==> src/rtl/sa_pkg.sv <==
// Shared definitions for the simulated-annealing core: FSM encoding,
// LFSR polynomial and probability fixed-point format.
package sa_pkg;

    // Galois mask for x^32 + x^22 + x^2 + x + 1
    localparam logic [31:0] LFSR_TAPS      = 32'h8020_0003;
    // Probability is unsigned Q8.24, so 1.0 sits at bit 24
    localparam logic [31:0] PROB_ONE       = 32'h0100_0000;
    localparam int          PROB_FRAC_BITS = 24;

    typedef enum logic [1:0] {
        ST_IDLE = 2'd0,
        ST_REQ  = 2'd1,
        ST_WAIT = 2'd2,
        ST_DONE = 2'd3
    } sa_state_e;

    // One right-shifting Galois step; bit 0 falls out and feeds back via the taps
    function automatic logic [31:0] lfsr_next(input logic [31:0] s);
        return {1'b0, s[31:1]} ^ (s[0] ? LFSR_TAPS : 32'h0);
    endfunction

endpackage

==> src/rtl/lfsr32.sv <==
// Free-running 32-bit Galois LFSR. A zero seed would lock the register,
// so it is substituted with 1.
module lfsr32
    import sa_pkg::*;
#(
    parameter logic [31:0] SEED = 32'h1
) (
    input  logic        clk,
    input  logic        rst,
    output logic [31:0] state
);

    localparam logic [31:0] SEED_EFF = (SEED == 32'h0) ? 32'h1 : SEED;

    logic [31:0] r_state;

    // Load the seed in reset, otherwise advance one step every cycle
    always_ff @(posedge clk) begin
        if (!rst) r_state <= SEED_EFF;
        else      r_state <= lfsr_next(r_state);
    end

    assign state = r_state;

endmodule

==> src/rtl/sa_accept_decider.sv <==
// Metropolis accept/reject stage. Downhill/equal moves are accepted
// straight away; uphill moves ask the probability computer and compare
// its answer with the LFSR, with a bounded wait ending in a forced reject.
module sa_accept_decider
    import sa_pkg::*;
#(
    parameter logic [31:0] LFSR_SEED = 32'h1D87_2B41,
    parameter int          TIMEOUT   = 64
) (
    input  logic        clk,
    input  logic        rst,
    input  logic        cand_valid,
    output logic        cand_ready,
    input  logic [31:0] new_cost,
    input  logic [31:0] old_cost,
    output logic        pc_req_valid,
    output logic [31:0] pc_new,
    output logic [31:0] pc_old,
    input  logic [31:0] pc_prob,
    input  logic        pc_prob_valid,
    output logic        dec_valid,
    output logic        dec_accept,
    output logic        dec_downhill,
    output logic        dec_timeout,
    output logic [31:0] accept_cnt,
    output logic [31:0] reject_cnt
);

    localparam int          CW        = (TIMEOUT > 2) ? $clog2(TIMEOUT) : 1;
    localparam logic [CW-1:0] WAIT_LAST = CW'(TIMEOUT - 1);

    sa_state_e   r_state;
    logic [CW-1:0] r_wait;
    logic [31:0] r_pc_new;
    logic [31:0] r_pc_old;
    logic        r_acc;
    logic        r_down;
    logic        r_to;
    logic [31:0] r_acc_cnt;
    logic [31:0] r_rej_cnt;

    logic [31:0] w_lfsr;
    logic        w_prob_acc;

    lfsr32 #(.SEED(LFSR_SEED)) u_lfsr (
        .clk   (clk),
        .rst   (rst),
        .state (w_lfsr)
    );

    // Any integer part means p >= 1.0 and the move is always taken;
    // otherwise the fractional bits race a uniform 24-bit sample.
    assign w_prob_acc = (pc_prob[31:PROB_FRAC_BITS] != '0) ||
                        (w_lfsr[PROB_FRAC_BITS-1:0] < pc_prob[PROB_FRAC_BITS-1:0]);

    // Decision FSM with wait counter and statistics
    always_ff @(posedge clk) begin
        if (!rst) begin
            r_state   <= ST_IDLE;
            r_wait    <= '0;
            r_pc_new  <= '0;
            r_pc_old  <= '0;
            r_acc     <= 1'b0;
            r_down    <= 1'b0;
            r_to      <= 1'b0;
            r_acc_cnt <= '0;
            r_rej_cnt <= '0;
        end else begin
            case (r_state)
                ST_IDLE: begin
                    if (cand_valid) begin
                        r_pc_new <= new_cost;
                        r_pc_old <= old_cost;
                        r_to     <= 1'b0;
                        if (new_cost <= old_cost) begin
                            r_acc   <= 1'b1;
                            r_down  <= 1'b1;
                            r_state <= ST_DONE;
                        end else begin
                            r_acc   <= 1'b0;
                            r_down  <= 1'b0;
                            r_state <= ST_REQ;
                        end
                    end
                end
                ST_REQ: begin
                    r_wait  <= '0;
                    r_state <= ST_WAIT;
                end
                ST_WAIT: begin
                    r_wait <= r_wait + 1'b1;
                    // A response landing on the last wait cycle still wins
                    if (pc_prob_valid) begin
                        r_acc   <= w_prob_acc;
                        r_to    <= 1'b0;
                        r_state <= ST_DONE;
                    end else if (r_wait == WAIT_LAST) begin
                        r_acc   <= 1'b0;
                        r_to    <= 1'b1;
                        r_state <= ST_DONE;
                    end
                end
                ST_DONE: begin
                    if (r_acc) r_acc_cnt <= r_acc_cnt + 32'd1;
                    else       r_rej_cnt <= r_rej_cnt + 32'd1;
                    r_state <= ST_IDLE;
                end
                default: r_state <= ST_IDLE;
            endcase
        end
    end

    assign cand_ready   = rst && (r_state == ST_IDLE);
    assign pc_req_valid = (r_state == ST_REQ);
    assign pc_new       = r_pc_new;
    assign pc_old       = r_pc_old;
    assign dec_valid    = (r_state == ST_DONE);
    assign dec_accept   = dec_valid && r_acc;
    assign dec_downhill = dec_valid && r_down;
    assign dec_timeout  = dec_valid && r_to;
    assign accept_cnt   = r_acc_cnt;
    assign reject_cnt   = r_rej_cnt;

endmodule

==> config.mk <==
export PLATFORM = asap7
export DESIGN_NAME = sa_accept_decider
export DESIGN_NICKNAME = d
export VERILOG_FILES = /design/src/rtl/sa_pkg.sv /design/src/rtl/lfsr32.sv /design/src/rtl/sa_accept_decider.sv
export SDC_FILE = /design/constraint.sdc
export NUM_CORES = 1
export LEC_CHECK = 0
export BUFFER_PORTS_ARGS = -buffer_cell BUFx2_ASAP7_75t_R
export CORE_UTILIZATION = 35
export CORNER = TC
export DETAILED_ROUTE_END_ITERATION = 10
export SYNTH_ARGS = -nofsm -noshare
export SYNTH_HDL_FRONTEND = slang
export SYNTH_SLANG_ARGS = --single-unit
export TNS_END_PERCENT = 1
==> constraint.sdc <==
# times in ps, capacitances in fF
create_clock -name clk -period 469 [get_ports clk]
set_input_delay 93.8 -clock clk [delete_from_list [all_inputs] [get_ports clk]]
set_output_delay 93.8 -clock clk [all_outputs]
set_load 2 [all_outputs]
==> results of run 1 <==
## Yosys cell counts (6+ instances only)
| master | instances |
|---|---|
| AND2x2 | 30 |
| AND3x1 | 54 |
| AND4x1 | 6 |
| AO21x1 | 14 |
| AO22x1 | 7 |
| BUFx2 | 39 |
| DFFHQNx1 | 171 |
| INVx1 | 176 |
| MAJx2 | 9 |
| NAND2x1 | 123 |
| NOR2x1 | 26 |
| OA211x2 | 81 |
| OA21x2 | 12 |
| OA22x2 | 6 |
| OAI21x1 | 14 |
| OR2x2 | 31 |
| OR3x1 | 36 |
| OR4x1 | 27 |
| OR5x1 | 14 |
| XNOR2x2 | 45 |
## per-stage QoR
| step | setup slack (ps) | utilization [%] | std cells |
|---|---|---|---|
| 2_1_floorplan | 51.0 | - | 956 |
| 3_3_place_gp | 46.2 | 41.0 | 1293 |
| 3_5_place_dp | 42.5 | 41.0 | 1293 |
| 4_1_cts | 43.0 | 43.0 | 1325 |
| 5_1_grt | 30.1 | 43.0 | 1325 |
| 6_report | 41.4 | 43.0 | 1325 |
## metal layers
layer	vias up	routed length [um]	track usage [%]
M7	-	0	0
M3	482	1140	13.5
M2	4622	1110	16.9
M4	117	301	4.68
M1	3598	-	-
M6	0	0	0
M5	0	111	2.46
## how the worst max path moves through the flow
| stage | startpoint | endpoint | slack, ps |
|---|---|---|---|
| after floorplan | r_acc | accept_cnt[31] | 51 |
| after global placement | r_acc | accept_cnt[31] | 46 |
| after detailed placement | r_acc | accept_cnt[31] | 42 |
| after CTS | r_acc | accept_cnt[31] | 43 |
| after global routing | r_state[0] | reject_cnt[31] | 30 |
| final | r_state[0] | reject_cnt[31] | 41 |
## power by group
group          total, uW  internal [uW]  leakage [uW]  switching, uW
sequential           521            490        0.0381           30.3
combinational        246            124        0.0834            122
clock                447            272       0.00972            174
total               1210            887         0.131            327
## area by class of cell
class,count,area share (%)
Multi-Input combinational cell,569,41.1
Timing Repair Buffer,241,12.2
Tap cell,136,2.71
Sequential cell,171,34.1
Clock inverter,7,0.589
Clock buffer,25,4.00
Inverter,176,5.27
## flip-flops by register name, indices dropped and copies added (netlist names)
register,flops
accept_cnt,32
pc_new,32
pc_old,32
reject_cnt,32
u_lfsr.state,32
r_wait,6
r_state,2
r_acc,1
r_down,1
r_to,1
## kinds of logic (layout without fill, tap and decap cells)
kind of cell,Yosys count,count (layout),share of synthesized area [%]
fa+ha+maj,9,9,0.980
flops,171,171,41.4
xor+xnor,51,51,6.80
buf+inv,216,449,8.82
simple gates,351,351,26.4
compound gates,158,158,15.7
==> metrics.yaml, run 1 <==
outcome: "complete, no violations"
grt_pass1_wl_mm: 4.18
worst_slew_pin_slew_ps: 135
numCtsBuffers: 17
fillers: 1705
cp_max_fo: 9
crit_buf_inv: 0
cp.depth: 8
synthCells: 956
antenna_cells: 0
port-buffer-count: 233
reg2reg_from: "r_state[0]"
wl_per_cell_um: 2.01
place.gp.congestion: 0.570
clk_latency_ps: 86
fin_nets: 1276
crit_type: "reg -> reg"
start_util_pct: 35.4
post_cts_resize_count: 0
drive_above_1_share_pct: 42.0
final-max-slew-violation-count: 0
die_w_um: 20.6
die_area_um2: 423
final_cell_mix: "BUFx2 (232), INVx1 (176), DFFHQNx1 (171)"
crit_family: "simple AND/OR/NAND/NOR gates"
drt-initial-drc-count: 176
layout-area-overhead-vs-synth_pct: 21.3
min_period_ps: 428
ir_worst_vdd_v: 0.00259
rsz0062_at_grt: "no"
grt_use_total_pct: 7.60
vias_per_cell: 6.66
cp-end-kind: "flip-flop"
synth_warnings: 1
routed_wl_mm: 2.67
crit_slowest_cell: "DFFHQNx1"
htreeDepth: 4
powerDensity_nw_per_um2: 8300
crit_required_ps: 540
cts_setup_buffers: 0
final_common_cell: "BUFx2"
rows: 68
final_antenna_net_count: 0
grt_max_degree: 89
cts.sinks: 171
io_pins: 234
hpwl_mm: 2.02
synth_top_area_cell: "DFFHQNx1"
hold_end: "pc_old[16]"
total_power_uw: 1210
whs_ps: 38.2
synth.area.top_cells: "DFFHQNx1 (41%), NAND2x1 (8.9%), OA211x2 (7.8%), INVx1 (6.4%), XNOR2x2 (6.0%)"
overflow: 0
avgSynthCellArea_um2: 0.126
cts_root_buf: "BUFx4"
drcViolationCount: 0
regToRegEndpoint: "reject_cnt[31]"
crit_chain: "OR2x2 > OR4x1 > OR3x1 > OR5x1 > OR5x1 > OR4x1 > XNOR2x2 > AND2x2"
syn_area_um2: 121
first_global_vias: 8409
hold_class: "in -> reg"
synth_seq_cells: 171
dominantRegCellSynth: "DFFHQNx1"
cp-start-kind: "flip-flop"
slew_headroom_pct: 57.9
finalSetupViolCount: 0
design_area_um2: 146
clock.fmax_ghz: 2.34
maxCapViolCount: 0
hold_depth: 2
leakage_uw: 0.131
synth_cell_types: 37
fin_skew_ps: 6.30
multi_input_area_um2: 60.0
vias: 8819
clock_path_buffers: 2
ys_async_sr_fraction_pct: 0
rr_worst_depth: 8
hold_buffers: 0
synth_top_area_share_pct: 41.4
r2r_slack_ps: 41
hp-start: "old_cost[16]"
path_clk_slew_ps: 19
critical_path_arrival_ps: 499
cts_tree: "built"
cpPeakStageDelay_ps: 68
fin_tns_setup_ps: 0
dieHeight_um: 20.6
synth_nets: 1056
drt_pass1_iterations: 4
ys_seq_area_share_pct: 41.4
hold_viol_final: 0
placedInstanceArea_um2: 139
core_um2: 340
period_share_pct: 91.2
seq_area_um2: 49.9
Note: power is estimated with default switching activity, not from simulation.
==> inputs of run 2 (changes only) <==
- CORE_UTILIZATION: 35 -> 52
- PLACE_DENSITY: not set -> 0.79
==> run 2 against run 1 <==
Effect of this change: die area shrank 30%; cell area shrank 0.86%; first-iteration DRC count shrank 2.8%; combinational power is essentially flat; clock skew shrank 0.50 ps; critical path depth is the same.
==> metrics.yaml, run 2 (synthesis gave the netlist of run 1 again) <==
drt-m2-wl_um: 946  # was 1.11 mm
rsz0062_at_grt: "no"  # unchanged
rr_worst_depth: 8  # unchanged
slew_headroom_pct: 47.8  # was 57.9%
grt_max_degree: 65  # was 89
switching_power_uw: 333  # was 327 uW
path_clk_slew_ps: 20  # was 19 ps
cts_root_buf: "BUFx4"  # unchanged
rows: 56  # was 68
p_int_uw: 788  # was 887 uW
powerDensity_nw_per_um2: 7740  # was 8300 nW/um2
clk_latency_ps: 85  # was 86 ps
hold_end: "pc_old[20]"  # was pc_old[16]
regToRegEndpoint: "reject_cnt[31]"  # unchanged
antenna_cells: 0  # unchanged
drt-initial-drc-count: 171  # was 176
wl_per_cell_um: 1.86  # was 2.01 um
fillers: 1202  # was 1705
clock_path_buffers: 2  # unchanged
hp-start: "old_cost[20]"  # was old_cost[16]
seq_power_share_pct: 46.4  # was 42.9%
outcome: "complete, no violations"  # unchanged
final_common_cell: "BUFx2"  # unchanged
r2r_slack_ps: 35  # was 41 ps
vias: 8789  # was 8819
finalSetupViolCount: 0  # unchanged
fin_skew_ps: 5.80  # was 6.30 ps
cp.depth: 8  # unchanged
dr_wl_m4_um: 274  # was 301 um
total_power_uw: 1120  # was 1210 uW
ir_worst_vdd_v: 0.00243  # was 0.00259 V
place.gp.congestion: 0.563  # was 0.570
final_cell_mix: "BUFx2 (233), INVx1 (176), DFFHQNx1 (171)"  # was BUFx2 (232), INVx1 (176), DFFHQNx1 (171)
post_cts_resize_count: 0  # unchanged
core_um2: 229  # was 340 um2
clock_power_share_pct: 31.5  # was 36.8%
io_pins: 234  # unchanged
port-buffer-count: 233  # unchanged
overflow: 0  # unchanged
start_util_pct: 52.5  # was 35.4%
p_sw_share_pct: 29.7  # was 26.9%
htreeDepth: 4  # unchanged
fin_tns_setup_ps: 0  # unchanged
reg2reg_from: "r_state[1]"  # was r_state[0]
crit_slowest_cell: "DFFHQNx1"  # unchanged
period_share_pct: 92.6  # was 91.2%
routed_wl_mm: 2.43  # was 2.67 mm
maxCapViolCount: 0  # unchanged
final-max-slew-violation-count: 0  # unchanged
leakage_uw: 0.129  # was 0.131 uW
fin_nets: 1281  # was 1276
comb_power_share_pct: 22.1  # was 20.3%
worst_slew_pin_slew_ps: 167  # was 135 ps
vias_per_cell: 6.73  # was 6.66
hold_depth: 2  # unchanged
cts_setup_buffers: 0  # unchanged
cp-end-kind: "flip-flop"  # unchanged
final_antenna_net_count: 0  # unchanged
cts_tree: "built"  # unchanged
grt_use_total_pct: 9.85  # was 7.60%
hold_viol_final: 0  # unchanged
wl_m3_mm: 1.11  # was 1.14 mm
cts.sinks: 171  # unchanged
die_area_um2: 297  # was 423 um2
hold_buffers: 0  # unchanged
crit_required_ps: 540  # about the same
hpwl_mm: 1.87  # was 2.02 mm
critical_path_arrival_ps: 505  # was 499 ps
drive_above_1_share_pct: 42.2  # was 42.0%
whs_ps: 39.8  # was 38.2 ps
drt_pass1_iterations: 4  # unchanged
cp_max_fo: 9  # unchanged
min_period_ps: 434  # was 428 ps
grt_pass1_wl_mm: 3.92  # was 4.18 mm
drcViolationCount: 0  # unchanged
cpPeakStageDelay_ps: 73  # was 68 ps
hold_class: "in -> reg"  # unchanged
crit_family: "simple AND/OR/NAND/NOR gates"  # unchanged
crit_type: "reg -> reg"  # unchanged
cp-start-kind: "flip-flop"  # unchanged
die_w_um: 17.2  # was 20.6 um
layout-area-overhead-vs-synth_pct: 20.2  # was 21.3%
numCtsBuffers: 17  # unchanged
crit_chain: "OR2x2 > OR4x1 > OR3x1 > OR5x1 > OR5x1 > OR4x1 > XNOR2x2 > AND2x2"  # unchanged
clock.fmax_ghz: 2.30  # was 2.34 GHz
crit_buf_inv: 0  # unchanged
dieHeight_um: 17.2  # was 20.6 um
first_global_vias: 8446  # was 8409
[run 2: power groups by stage]
stage          clock [uW]  sequential (uW)  combinational, uW
6_report              353              521                247
5_1_grt               368              522                261
4_1_cts               356              521                249
3_5_place_dp            0              535                248
3_3_place_gp            0              536                246
2_1_floorplan           0              532                180
[run 2: through the flow]
stage / util [%] / area, um2 / worst slack (ps) / std cells
6_report: 63.1 / 145 / 34.7 / 1306
5_1_grt: 63.1 / 145 / 26.8 / 1306
4_1_cts: 63.1 / 145 / 37.7 / 1306
3_5_place_dp: 60.7 / 139 / 38.4 / 1274
3_3_place_gp: 60.7 / 139 / 41.7 / 1274
2_1_floorplan: - / 121 / 51.0 / 956
[run 2: layout make-up]
class | count | area (um2) | share of cell area, %
tap | 112 | 3.27 | 2.25
timing repair buffer | 246 | 18.3 | 12.6
sequential | 171 | 49.9 | 34.4
inverter | 176 | 7.70 | 5.31
multi-input combinational | 569 | 60.0 | 41.4
clock inverter | 13 | 2.16 | 1.49
clock buffer | 19 | 3.56 | 2.46
[run 2: per-layer routing]
metal / up-vias / track usage (%) / share of wire, %
M4: 125 / 4.84 / 11
M1: 3609 / - / -
M7: - / 0 / 0
M5: 0 / 3.13 / 4.0
M3: 545 / 18.9 / 46
M6: 0 / 0 / 0
M2: 4510 / 21.5 / 39
[run 2: how the worst max path moves through the flow]
| stage | startpoint | end |
|---|---|---|
| after floorplan | r_acc | accept_cnt[31] |
| after global placement | r_state[1] | accept_cnt[31] |
| after detailed placement | r_state[1] | reject_cnt[31] |
| after CTS | r_state[1] | reject_cnt[31] |
| after global routing | r_state[1] | reject_cnt[31] |
| final | r_state[1] | reject_cnt[31] |
==> inputs of run 3 (changes only) <==
- ABC_AREA: not set -> 1
- PLACE_DENSITY: 0.79 -> 0.78
- SETUP_SLACK_MARGIN: not set -> 50.0
==> run 3 against run 2 <==
Effect of this change: routed wire length grew 8.9%; hold slack lost 6.0 ps; area after synthesis grew 12%; power shrank 1.8%; cell area grew 10%; clock skew grew 0.24 ps; cell count grew 13%; utilization shrank 0.97 points; first-iteration DRC count shrank 16%; largest cell class unchanged; largest power group unchanged.
==> metrics.yaml, run 3 <==
outcome: "complete, no violations"  # unchanged
synth_most_common_cell: "INVx1"  # unchanged
final_cell_mix: "BUFx2 (232), INVx1 (214), DFFHQNx1 (171)"  # was BUFx2 (233), INVx1 (176), DFFHQNx1 (171)
die_area_um2: 328  # was 297 um2
clk_latency_ps: 85  # about the same
drt_pass1_iterations: 3  # was 4
port-buffer-count: 233  # unchanged
cts_tree: "built"  # unchanged
first_global_vias: 9474  # was 8446
hp-start: "old_cost[14]"  # was old_cost[20]
cts_setup_buffers: 0  # unchanged
drive_above_1_share_pct: 39.1  # was 42.2%
grt_max_degree: 96  # was 65
critical_path_arrival_ps: 273  # was 505 ps
vias: 9695  # was 8789
synth_seq_cells: 171  # unchanged
antenna_cells: 0  # unchanged
dieHeight_um: 18.1  # was 17.2 um
post_cts_resize_count: 0  # unchanged
synth_nets: 1218  # was 1056
final-max-slew-violation-count: 0  # unchanged
synth_top_area_share_pct: 36.9  # was 41.4%
p_int_uw: 783  # was 788 uW
drt-initial-drc-count: 143  # was 171
ir_worst_vdd_v: 0.00314  # was 0.00243 V
wl_per_cell_um: 1.80  # was 1.86 um
ys_async_sr_fraction_pct: 0  # unchanged
crit_required_ps: 375  # was 540 ps
clock.fmax_ghz: 2.72  # was 2.30 GHz
synthTopCellsByCount: "INVx1 (216), DFFHQNx1 (171), OA21x2 (150)"  # was INVx1 (176), DFFHQNx1 (171), NAND2x1 (123)
core_um2: 256  # was 229 um2
ys_seq_area_share_pct: 36.9  # was 41.4%
crit_type: "reg -> out"  # was reg -> reg
cp-start-kind: "flip-flop"  # unchanged
crit_chain: "NOR2x2 > INVx1 > NOR2x1 > BUFx2"  # was OR2x2 > OR4x1 > OR3x1 > OR5x1 > OR5x1 > OR4x1 > XNOR2x2 > AND2x2
vias_per_cell: 6.60  # was 6.73
worst_slew_pin_slew_ps: 218  # was 167 ps
dominantRegCellSynth: "DFFHQNx1"  # unchanged
comb_power_share_pct: 20.6  # was 22.1%
min_period_ps: 367  # was 434 ps
seq_area_um2: 49.9  # unchanged
final_common_cell: "BUFx2"  # unchanged
fillers: 1391  # was 1202
reg2reg_from: "r_state[0]"  # was r_state[1]
hold_class: "in -> reg"  # unchanged
synth_cell_types: 39  # was 37
hold_viol_final: 0  # unchanged
crit_slowest_cell: "DFFHQNx1"  # unchanged
seq_power_share_pct: 44.1  # was 46.4%
place.gp.congestion: 0.553  # was 0.563
path_clk_slew_ps: 20  # about the same
maxCapViolCount: 0  # unchanged
numCtsBuffers: 17  # unchanged
powerDensity_nw_per_um2: 6910  # was 7740 nW/um2
routed_wl_mm: 2.64  # was 2.43 mm
htreeDepth: 4  # unchanged
hold_buffers: 0  # unchanged
finalSetupViolCount: 0  # unchanged
synth_top_area_cell: "DFFHQNx1"  # unchanged
syn_area_um2: 135  # was 121 um2
synthCells: 1118  # was 956
setup_ws_ps: 102  # was 34.7 ps
final_antenna_net_count: 0  # unchanged
cp-end-kind: "output pin"  # was flip-flop
fin_skew_ps: 6.04  # was 5.80 ps
fin_nets: 1440  # was 1281
place_ws_ps: 134  # was 38.4 ps
fin_tns_setup_ps: 0  # unchanged
io_pins: 234  # unchanged
clock_path_buffers: 2  # unchanged
period_share_pct: 78.3  # was 92.6%
grt_use_total_pct: 9.94  # was 9.85%
multi_input_area_um2: 72.9  # was 60.0 um2
cp_max_fo: 11  # was 9
avgSynthCellArea_um2: 0.121  # was 0.126 um2
crit_start: "r_state[0]"  # was r_state[1]
cpPeakStageDelay_ps: 79  # was 73 ps
rows: 59  # was 56
slew_headroom_pct: 32.0  # was 47.8%
cts_root_buf: "BUFx4"  # unchanged
r2r_slack_ps: 132  # was 35 ps
rsz0062_at_grt: "no"  # unchanged
synth_warnings: 1  # unchanged
grt_pass1_wl_mm: 4.31  # was 3.92 mm
leakage_uw: 0.139  # was 0.129 uW
synth.area.top_cells: "DFFHQNx1 (37%), OA21x2 (11%), NOR2x1 (8.4%), INVx1 (7.0%), NAND2x1 (6.5%)"  # was DFFHQNx1 (41%), NAND2x1 (8.9%), OA211x2 (7.8%), INVx1 (6.4%), XNOR2x2 (6.0%)
clock_power_share_pct: 35.2  # was 31.5%
die_w_um: 18.1  # was 17.2 um
overflow: 0  # unchanged
hpwl_mm: 2.05  # was 1.87 mm
switching_power_uw: 317  # was 333 uW
drcViolationCount: 0  # unchanged
cts.sinks: 171  # unchanged
p_sw_share_pct: 28.8  # was 29.7%
layout-area-overhead-vs-synth_pct: 17.9  # was 20.2%
start_util_pct: 52.7  # was 52.5%
==> run 3: changes by cell type after synthesis, moves of 22 or more <==
| cell | change |
|---|---|
| OAI21x1 | +28 |
| NOR2x1 | +104 |
| AOI21x1 | +31 |
| NAND2x1 | -22 |
| OA21x2 | +138 |
| XNOR2x2 | -39 |
| OR3x1 | -31 |
| OR2x2 | -29 |
| INVx1 | +40 |
| OR4x1 | -23 |
| OA211x2 | -75 |
| XOR2x2 | +34 |
==> run 3: final timing paths <==
kind	to	cells past startpoint
setup / recovery	dec_timeout	4
hold / removal	pc_old[14]	2
setup reg to reg	accept_cnt[17]	9
hold reg to reg	u_lfsr.state[26]	1
==> run 3: cell families (layout without fill, tap and decap cells) <==
family | after synthesis | after routing | share of synthesized area [%]
AND/OR/NAND/NOR | 368 | 368 | 26.1
flip-flops | 171 | 171 | 36.9
XOR/XNOR | 45 | 45 | 5.34
AO/OA/AOI/OAI | 269 | 269 | 21.3
buffers and inverters | 253 | 487 | 9.19
adder cells (fa/ha/maj) | 12 | 12 | 1.17
==> run 3: area by class of cell <==
cell class,instances,area share (%)
Tap cell,118,2.16
Inverter,218,6.04
Multi-Input combinational cell,694,45.7
Clock buffer,20,2.64
Timing Repair Buffer,238,11.0
Clock inverter,11,1.15
Sequential cell,171,31.3
==> run 3: power by group through the flow <==
stage	Clock (uW)	Combinational [uW]	Sequential (uW)
detailed placement	0	227	501
global placement	0	226	501
finish	388	227	486
global route	405	238	487
floorplan	0	172	498
CTS	392	228	486
==> run 3: critical path: cells and delay by family, from the launching register on <==
family	cells	cell delay, ps
buffers and inverters	2	56
and+or+nand+nor	2	53
DFF	1	79
==> run 3: metal layers <==
| metal | wire, um | GRT usage, % |
|---|---|---|
| M7 | 0 | 0 |
| M6 | 0 | 0 |
| M5 | 120 | 3.35 |
| M4 | 336 | 5.22 |
| M3 | 1220 | 19.6 |
| M2 | 962 | 20.8 |
==> run 3: through the flow <==
step / hold slack [ps] / utilization [%] / area, um2 / total power [uW] / cells
2_1_floorplan: 45.7 / - / 135 / 670 / 1118
3_3_place_gp: 46.1 / 59.8 / 153 / 727 / 1439
3_5_place_dp: 46.2 / 59.8 / 153 / 728 / 1439
4_1_cts: 31.4 / 62.2 / 159 / 1110 / 1470
5_1_grt: 28.5 / 62.2 / 159 / 1130 / 1470
6_report: 33.7 / 62.2 / 159 / 1100 / 1470
